**src/rtl/adc_sample_fifo_if.sv**
```systemverilog
// adc_sample_fifo_if: sample stream in, FWFT ready/valid stream out, plus occupancy/overflow status
interface adc_sample_fifo_if #(
    parameter int WIDTH = 16,
    parameter int DEPTH = 16
);
    logic [WIDTH-1:0]       in_data;
    logic                   in_valid;
    logic [WIDTH-1:0]       out_data;
    logic                   out_valid;
    logic                   out_ready;
    logic [$clog2(DEPTH):0] level;
    logic                   almost_full;
    logic                   overflow;
    logic                   ovf_clr;

    modport master (
        output in_data, in_valid, out_ready, ovf_clr,
        input  out_data, out_valid, level, almost_full, overflow
    );

    modport slave (
        input  in_data, in_valid, out_ready, ovf_clr,
        output out_data, out_valid, level, almost_full, overflow
    );
endinterface

```
**src/rtl/adc_sample_fifo.sv**
```systemverilog
// adc_sample_fifo: FWFT buffer behind the ADC decimator with drop detection; ADC_FIFO_PEAK_EN adds a |sample| peak tracker
module adc_sample_fifo #(
    parameter int WIDTH       = 16,
    parameter int DEPTH       = 16,
    parameter int AFULL_LEVEL = 12
) (
    input logic                    clk,
    input logic                    rst,
    adc_sample_fifo_if.slave       bus
`ifdef ADC_FIFO_PEAK_EN
    ,
    output logic [WIDTH-2:0]       peak_abs,
    input  logic                   peak_clr
`endif
);
    localparam int AW = $clog2(DEPTH);
    localparam int LW = AW + 1;

    logic [WIDTH-1:0] mem [DEPTH];
    logic [AW-1:0]    wr_ptr;
    logic [AW-1:0]    rd_ptr;
    logic [LW-1:0]    level;
    logic [LW-1:0]    level_nxt;
    logic             out_valid;
    logic             almost_full;
    logic             overflow;
    logic             pop;
    logic             push;
    logic             drop;

    assign pop       = out_valid && bus.out_ready;
    assign push      = bus.in_valid && (level != LW'(DEPTH) || pop);
    assign drop      = bus.in_valid && !push;
    assign level_nxt = (push && !pop) ? level + LW'(1) : (pop && !push) ? level - LW'(1) : level;

    // The head is read straight from memory; gating on out_valid keeps out_data at 0 during and after reset.
    assign bus.out_data    = out_valid ? mem[rd_ptr] : '0;
    assign bus.out_valid   = out_valid;
    assign bus.level       = level;
    assign bus.almost_full = almost_full;
    assign bus.overflow    = overflow;

    // Sample storage; contents need no reset because out_valid masks them.
    always_ff @(posedge clk) begin
        if (push) mem[wr_ptr] <= bus.in_data;
    end

    // Pointers, occupancy and status flags; a drop on the same edge as ovf_clr keeps overflow set.
    always_ff @(posedge clk or negedge rst) begin
        if (!rst) begin
            wr_ptr      <= '0;
            rd_ptr      <= '0;
            level       <= '0;
            out_valid   <= 1'b0;
            almost_full <= 1'b0;
            overflow    <= 1'b0;
        end else begin
            wr_ptr      <= push ? wr_ptr + AW'(1) : wr_ptr;
            rd_ptr      <= pop ? rd_ptr + AW'(1) : rd_ptr;
            level       <= level_nxt;
            out_valid   <= level_nxt != '0;
            almost_full <= level_nxt >= LW'(AFULL_LEVEL);
            overflow    <= drop || (overflow && !bus.ovf_clr);
        end
    end

`ifdef ADC_FIFO_PEAK_EN
    logic [WIDTH-1:0] neg_data;
    logic [WIDTH-2:0] mag;

    assign neg_data = -bus.in_data;
    assign mag      = !bus.in_data[WIDTH-1] ? bus.in_data[WIDTH-2:0] : neg_data[WIDTH-1] ? '1 : neg_data[WIDTH-2:0];

    // Running max of |sample| over accepted pushes; a clear with a push restarts from that sample.
    always_ff @(posedge clk or negedge rst) begin
        if (!rst) begin
            peak_abs <= '0;
        end else if (push) begin
            peak_abs <= (peak_clr || mag > peak_abs) ? mag : peak_abs;
        end else if (peak_clr) begin
            peak_abs <= '0;
        end
    end
`endif
endmodule

```
**src/flat_wrapper.sv**
```systemverilog
// flat-port wrapper written by rule: the top's interface ports become plain ports
module adc_sample_fifo_flat 
#(
    parameter int WIDTH       = 16,
    parameter int DEPTH       = 16,
    parameter int AFULL_LEVEL = 12
)
  (clk, rst, bus_in_data, bus_in_valid, bus_out_ready, bus_ovf_clr, bus_out_data, bus_out_valid, bus_level, bus_almost_full, bus_overflow);
  adc_sample_fifo_if #(.WIDTH(WIDTH), .DEPTH(DEPTH)) bus_i ();
  input logic clk;
  input logic rst;
  input wire logic [$bits(bus_i.in_data)-1:0] bus_in_data;
  input wire logic [$bits(bus_i.in_valid)-1:0] bus_in_valid;
  input wire logic [$bits(bus_i.out_ready)-1:0] bus_out_ready;
  input wire logic [$bits(bus_i.ovf_clr)-1:0] bus_ovf_clr;
  output wire logic [$bits(bus_i.out_data)-1:0] bus_out_data;
  output wire logic [$bits(bus_i.out_valid)-1:0] bus_out_valid;
  output wire logic [$bits(bus_i.level)-1:0] bus_level;
  output wire logic [$bits(bus_i.almost_full)-1:0] bus_almost_full;
  output wire logic [$bits(bus_i.overflow)-1:0] bus_overflow;
  assign bus_i.in_data = bus_in_data;
  assign bus_i.in_valid = bus_in_valid;
  assign bus_i.out_ready = bus_out_ready;
  assign bus_i.ovf_clr = bus_ovf_clr;
  assign bus_out_data = bus_i.out_data;
  assign bus_out_valid = bus_i.out_valid;
  assign bus_level = bus_i.level;
  assign bus_almost_full = bus_i.almost_full;
  assign bus_overflow = bus_i.overflow;
  adc_sample_fifo #(.WIDTH(WIDTH), .DEPTH(DEPTH), .AFULL_LEVEL(AFULL_LEVEL)) u_core (.clk(clk), .rst(rst), .bus(bus_i));
endmodule
```
**config.mk**
```make
export PLATFORM = asap7
export DESIGN_NAME = adc_sample_fifo_flat
export DESIGN_NICKNAME = d
export VERILOG_FILES = /design/src/rtl/adc_sample_fifo_if.sv /design/src/rtl/adc_sample_fifo.sv /design/src/flat_wrapper.sv
export SDC_FILE = /design/constraint.sdc
export NUM_CORES = 1
export LEC_CHECK = 0
export BUFFER_PORTS_ARGS = -buffer_cell BUFx2_ASAP7_75t_R
export CORE_MARGIN = 1
export CORE_UTILIZATION = 60
export CORNER = TC
export CTS_CLUSTER_DIAMETER = 20
export DETAILED_ROUTE_END_ITERATION = 8
export GPL_TIMING_DRIVEN = 0
export MAX_ROUTING_LAYER = M5
export PLACE_DENSITY = 0.77
export SLEW_MARGIN = 20
export SYNTH_ARGS = -nofsm -noshare
export SYNTH_HDL_FRONTEND = slang
export SYNTH_SLANG_ARGS = --single-unit
```
**constraint.sdc**
```tcl
# times in ps, capacitances in fF
create_clock -name clk -period 1025 [get_ports clk]
set_clock_uncertainty 20 [all_clocks]
set_input_delay 205 -clock clk [delete_from_list [all_inputs] [get_ports clk]]
set_output_delay 205 -clock clk [all_outputs]
set_load 3 [all_outputs]
```
==> impl_metrics.csv, run 1 <==
group,metric,value,unit
logic_synthesis,yosysSeqAreaShare,0.431,
pwr,p_comb_frac,0.479,
pwr,power_density,9180,nW/µm²
timing,worst_pin_slew,82.9,ps
pwr,clkPwrFrac,0.140,
logic_synthesis,yosys_warnings,1,
logic_synthesis,post-synth-top-area-fraction,0.398,
pwr,sequentialPowerShare,0.381,
critical_path,critPathKind,"reg -> out",
logic_synthesis,synth_area,187,µm²
timing,max_freq,1500,MHz
drt,wl_per_cell,2.69,µm
timing,finalCritPeriodShare,0.649,
grt,grt_pass1_vias,11800,
critical_path,r2r_setup_slack,660,ps
grt,grt_use_total,0.181,
layout,n_antenna_cell,0,
pwr,power,1.87,mW
die,initial_core_util,0.607,
logic_synthesis,yosys.area.top_type,"DFFHQNx1",
critical_path,crit_required,800,ps
critical_path,cp-end-kind,"primary output",
pwr,power.switching,0.642,mW
critical_path,cp_max_fo,10,
cts,cts_buffers,34,
pwr,ir_worst_vdd,0.00214,V
timing,maxSlewHeadroom,0.741,
drt,firstDrtPassIters,4,
timing,setup-violations-final,0,
layout,fin_util,0.658,
pwr,p_leak,176,nW
worst_hold_path,min_path_type,"reg -> reg",
timing,tns,0,ps
critical_path,arrival,440,ps
critical_path,worstSetupEndpoint,"bus_out_data[4]",
placement,io_buffers,44,
layout,final_cell_area,203,µm²
cts,cts.sinks,272,
die,die_h,19.7,µm
cts,clockBufferDepth,3,
cts,hold_buffers,0,
critical_path,r2r_start,"u_core.bus.level[1]",
drt,dr.first_iter.drc_count,338,
die,std_cell_rows,65,
critical_path,startpoint_type,"flip-flop",
logic_synthesis,async_flop_share,0.0588,
pwr,p_int,1.22,mW
timing,final_hold_viol_count,0,
die,ios,45,
critical_path,crit_start,"u_core.rd_ptr[0]",
cts,h-tree-depth,2,
timing,setup_ws,360,ps
layout,drive_gt1_frac,0.437,
layout,areaGrowthSynthToFinish,8.52,%
cts,post_cts_resized,0,
placement,dpl-instance-area,195,µm²
cts,cts_tree,"done",
drt,m4_wirelength,515,µm
drt,m3_length,2180,µm
worst_hold_path,hold_path_depth,2,
placement,dpl.hpwl,3200,µm
drt,viasPerCell,7.94,
critical_path,reg2reg_to,"u_core.mem[9][5]",
logic_synthesis,synth_flop_cell,"DFFHQNx1",
status,outcome,"complete, no violations",
drt,wl_m2,1680,µm
placement,globalplace.congestion,0.677,
timing,holdWs,44.5,ps
timing,slew_viol_final,0,
die,die_w,19.7,µm
logic_synthesis,synth.most_common_cell,"NAND2x1",
cts,root_buffer,"BUFx4",
cts,clkSlewWorstSetupHoldPaths,15,ps
drt,totalWireLength,4470,µm
grt,grt_overflow,0,
grt,grt_pass1_wl,6640,µm
drt,antenna_violating_nets_post_route,0,
logic_synthesis,synth_common_cells,"312 x NAND2x1, 290 x OA21x2, 256 x DFFHQNx1",
timing,rsz0062_at_grt,"false",
drt,vias,13200,
cts,cts_setup_buffers,0,
placement,dp.cells,1602,
die,die-area,387,µm²
run,max_cap_viol_count,0,
layout,fin_nets,1529,
placement,pre_cts_ws,465,ps
critical_path,reg2regPathDepth,8,
logic_synthesis,ys_ff_latch,272,
layout,final_cells,1660,
cts,clkLatencyLatePin,93,ps
pwr,switching_share,0.344,
logic_synthesis,synth_cell_types,31,
logic_synthesis,syn_area_per_cell,0.133,µm²
die,core-area,309,µm²
timing,timing.final.crit_period,665,ps
logic_synthesis,synth_cells,1413,
drt,drc,0,
logic_synthesis,synthTopCellsByArea,"DFFHQNx1 40%, OA21x2 16%, NAND2x1 15%",
grt,grt_max_degree,17,
==> area by class of cell <==
class                           instances  area (µm²)
Multi-Input combinational cell        952        92.8
Sequential cell                       272        80.7
Timing Repair Buffer                   44        3.21
Clock buffer                           57        8.24
Tie cell                               16       0.700
Tap cell                              130        3.79
Clock inverter                          1      0.0729
Fill cell                            1682         106
Inverter                               66        2.92
Buffer                                122        10.9
==> registers in the layout, indices dropped and copies added, names as in the netlist <==
| name | flops |
|---|---|
| u_core.rd_ptr | 4 |
| u_core.bus.overflow | 1 |
| u_core.mem | 256 |
| u_core.wr_ptr | 4 |
| u_core.bus.out_valid | 1 |
| u_core.bus.level | 5 |
| u_core.bus.almost_full | 1 |
==> how the worst min path moves through the flow <==
stage                       from                end
6_report       u_core.mem[8][10]  u_core.mem[8][10]
4_1_cts        u_core.mem[8][10]  u_core.mem[8][10]
3_5_place_dp    u_core.mem[8][2]   u_core.mem[8][2]
3_3_place_gp    u_core.mem[9][2]   u_core.mem[9][2]
2_1_floorplan  u_core.mem[8][10]  u_core.mem[8][10]
5_1_grt         u_core.mem[6][4]   u_core.mem[6][4]
==> layout by cell type (no fill, tap or decap), types with 6 or more instances in the layout <==
master,instances
AND2x2,81
AO21x1,80
AO32x1,18
AOI22x1,16
BUFx2,130
BUFx3,27
BUFx4f,13
BUFx6f,11
BUFx8,30
DFFASRHQNx1,16
DFFHQNx1,256
INVx1,64
NAND2x1,312
OA211x2,53
OA21x2,290
OAI21x1,35
OR3x1,26
OR4x1,6
TIEHIx1,16
XNOR2x2,9
==> power groups by stage <==
stage | registers (mW) | clock network (mW) | logic, mW
finish | 0.712 | 0.260 | 0.894
global route | 0.720 | 0.270 | 0.927
CTS | 0.711 | 0.260 | 0.888
detailed placement | 0.720 | 0 | 0.885
global placement | 0.719 | 0 | 0.879
floorplan | 0.707 | 0 | 0.754
==> cell families (layout without fill, tap and decap cells) <==
family,after synthesis,count (layout),share of synthesized area
other,1,16,0.000233
AOI/OAI and AO/OA,494,494,0.275
and+or+nand+nor,447,447,0.211
buffers and inverters,188,290,0.0739
xor gates and xnor gates,11,11,0.00941
DFF,272,272,0.431
==> critical path: stages (launching register included) <==
cell and delay (ps):
DFFASRHQNx1 56, BUFx2 34, BUFx2 38, BUFx2 40
BUFx2 41, OA211x2 38, OR3x1 35, AO32x1 35
BUFx2 26
==> routing by layer <==
metal	up-vias	GRT usage	part of all wire
M7	-	-	0
M6	0	-	0
M3	832	0.286	0.49
M1	4912	-	-
M4	92	0.0319	0.12
M2	7340	0.334	0.38
M5	0	0.0229	0.021
(Power assumes the default switching activity.)
==> inputs of run 2 (changes only) <==
--- a/config.mk
+++ b/config.mk
@@ -7,13 +7,13 @@
 export LEC_CHECK = 0
 export BUFFER_PORTS_ARGS = -buffer_cell BUFx2_ASAP7_75t_R
 export CORE_MARGIN = 1
-export CORE_UTILIZATION = 60
+export CORE_UTILIZATION = 56
 export CORNER = TC
 export CTS_CLUSTER_DIAMETER = 20
 export DETAILED_ROUTE_END_ITERATION = 8
 export GPL_TIMING_DRIVEN = 0
 export MAX_ROUTING_LAYER = M5
-export PLACE_DENSITY = 0.77
+export PLACE_DENSITY = 0.75
 export SLEW_MARGIN = 20
 export SYNTH_ARGS = -nofsm -noshare
 export SYNTH_HDL_FRONTEND = slang
==> constraint.sdc (replaced) <==
# times in ps, capacitances in fF
create_clock -name clk -period 540 [get_ports clk]
set_clock_uncertainty 20 [all_clocks]
set_input_delay 108 -clock clk [delete_from_list [all_inputs] [get_ports clk]]
set_output_delay 108 -clock clk [all_outputs]
set_load 3 [all_outputs]
==> run 2 against run 1 <==
Sequential cell count stayed put. Global-route usage is 1.1 points lower. Power is 90% higher. Critical path type unchanged. Register-to-register slack worse by 480 ps. Sequential power is 90% higher. Wire length is 0.47% higher. Core utilization is 4.0 points lower. Via count is 0.11% lower. Combinational power is 91% higher. Setup slack worse by 350 ps. Cell area is 0.33% higher. Critical path depth is 1 lower.
==> impl_metrics.csv, run 2 (same netlist as run 1, synthesis figures left out) <==
group,metric,value,unit
timing,tns,0,ps
die,die_h,20.3,µm
critical_path,reg2regPathDepth,7,
run,max_cap_viol_count,0,
grt,grt_use_total,0.170,
critical_path,crit_required,412,ps
timing,finalCritPeriodShare,0.980,
worst_hold_path,hold_path_depth,3,
die,die-area,412,µm²
critical_path,cp_max_fo,10,
timing,max_freq,1890,MHz
drt,dr.first_iter.drc_count,240,
layout,reg_top3,"u_core.mem (256), u_core.bus.level (5)",
worst_hold_path,min_path_type,"in -> reg",
grt,grt_pass1_wl,6660,µm
drt,firstDrtPassIters,4,
grt,grt_overflow,0,
drt,vias,13200,
critical_path,worstSetupEndpoint,"bus_out_data[12]",
critical_path,crit_start,"u_core.rd_ptr[0]",
cts,clockBufferDepth,3,
grt,grt_max_degree,20,
layout,regArea,80.7,µm²
cts,cts_tree,"done",
drt,antenna_violating_nets_post_route,0,
die,ios,45,
timing,holdWs,16.3,ps
layout,num-fill-cells,1760,
placement,globalplace.congestion,0.701,
layout,n_antenna_cell,0,
placement,dpl.hpwl,3230,µm
timing,maxSlewHeadroom,0.748,
critical_path,reg2reg_to,"u_core.mem[6][14]",
layout,areaGrowthSynthToFinish,8.88,%
drt,totalWireLength,4490,µm
timing,setup-violations-final,0,
layout,top_register,"u_core.mem",
pwr,ir_worst_vdd,0.00424,V
cts,cts.sinks,272,
cts,clkLatencyLatePin,95,ps
drt,m4_wirelength,495,µm
placement,pre_cts_ws,79.6,ps
status,outcome,"complete, no violations",
timing,slew_viol_final,0,
grt,grt_pass1_vias,11600,
pwr,power_density,17400,nW/µm²
die,std_cell_rows,67,
cts,h-tree-depth,2,
pwr,p_leak,177,nW
cts,root_buffer,"BUFx4",
drt,wl_m2,1690,µm
timing,final_hold_viol_count,0,
cts,clkSlewWorstSetupHoldPaths,16,ps
die,die_w,20.3,µm
critical_path,cp-end-kind,"primary output",
layout,multi_input_comb_area,92.8,µm²
critical_path,r2r_start,"u_core.bus.level[1]",
layout,largest_reg_flops,256,
timing,setup_ws,10.9,ps
timing,worst_pin_slew,80.7,ps
drt,drc,0,
layout,final_cell_mix,"312 x NAND2x1, 290 x OA21x2, 256 x DFFHQNx1",
placement,io_buffers,44,
layout,final_common_cell,"NAND2x1",
die,core-area,330,µm²
critical_path,startpoint_type,"flip-flop",
cts,cts_setup_buffers,0,
die,initial_core_util,0.568,
pwr,power,3.55,mW
layout,drive_gt1_frac,0.438,
critical_path,critPathKind,"reg -> out",
critical_path,arrival,401,ps
drt,viasPerCell,7.90,
layout,fin_util,0.618,
timing,timing.final.crit_period,529,ps
drt,wl_per_cell,2.70,µm
drt,m3_length,2180,µm
layout,fin_nets,1529,
critical_path,r2r_setup_slack,176,ps
timing,rsz0062_at_grt,"false",
cts,cts_buffers,34,
run 2: cell count changes in the layout (fill, tap and decap cells not counted), moves of 2 or more:
cell / change
BUFx2: -9
BUFx3: +6
BUFx4f: +3
BUFx8: +2
run 2: critical path, stage by stage (launching register included):
cell and delay, ps:
DFFASRHQNx1 55, BUFx2 35, BUFx2 43, BUFx2 40, OA211x2 36, OR3x1 33
AO32x1 35, BUFx2 26
run 2: worst min-delay path by stage:
stage	from	end	slack [ps]
6_report	bus_ovf_clr	u_core.bus.overflow	16
5_1_grt	bus_ovf_clr	u_core.bus.overflow	11
4_1_cts	bus_ovf_clr	u_core.bus.overflow	13
3_5_place_dp	u_core.mem[6][11]	u_core.mem[6][11]	44
3_3_place_gp	u_core.mem[6][4]	u_core.mem[6][4]	44
2_1_floorplan	u_core.mem[8][10]	u_core.mem[8][10]	43
run 2: area by class of cell:
cell class / instances / share of cell area
tap: 134 / 0.0192
timing repair buffer: 45 / 0.0161
clock buffer: 60 / 0.0413
sequential: 272 / 0.396
multi-input combinational: 952 / 0.455
buffer: 121 / 0.0553
tie: 16 / 0.00343
inverter: 66 / 0.0144
run 2: per-stage QoR:
step | area, µm² | std cells
5_1_grt | 204 | 1666
2_1_floorplan | 188 | 1428
3_5_place_dp | 195 | 1606
3_3_place_gp | 195 | 1606
4_1_cts | 204 | 1666
6_report | 204 | 1666
run 2: per-layer routing:
layer / part of all wire / GRT usage
M5: 0.030 / 0.0286
M6: 0 / -
M7: 0 / -
M4: 0.11 / 0.0286
M2: 0.38 / 0.312
M3: 0.48 / 0.267
run 2: repair_timing:
item,4_1_cts,5_1_grt
endpoints found under the hold margin,2,0
hold buffers,1,0
setup endpoints to repair,15,16
gates resized for setup,4,18
run 2: where the power goes:
group	switching, mW	internal [mW]
clock network	0.214	0.283
logic	0.791	0.919
registers	0.212	1.13
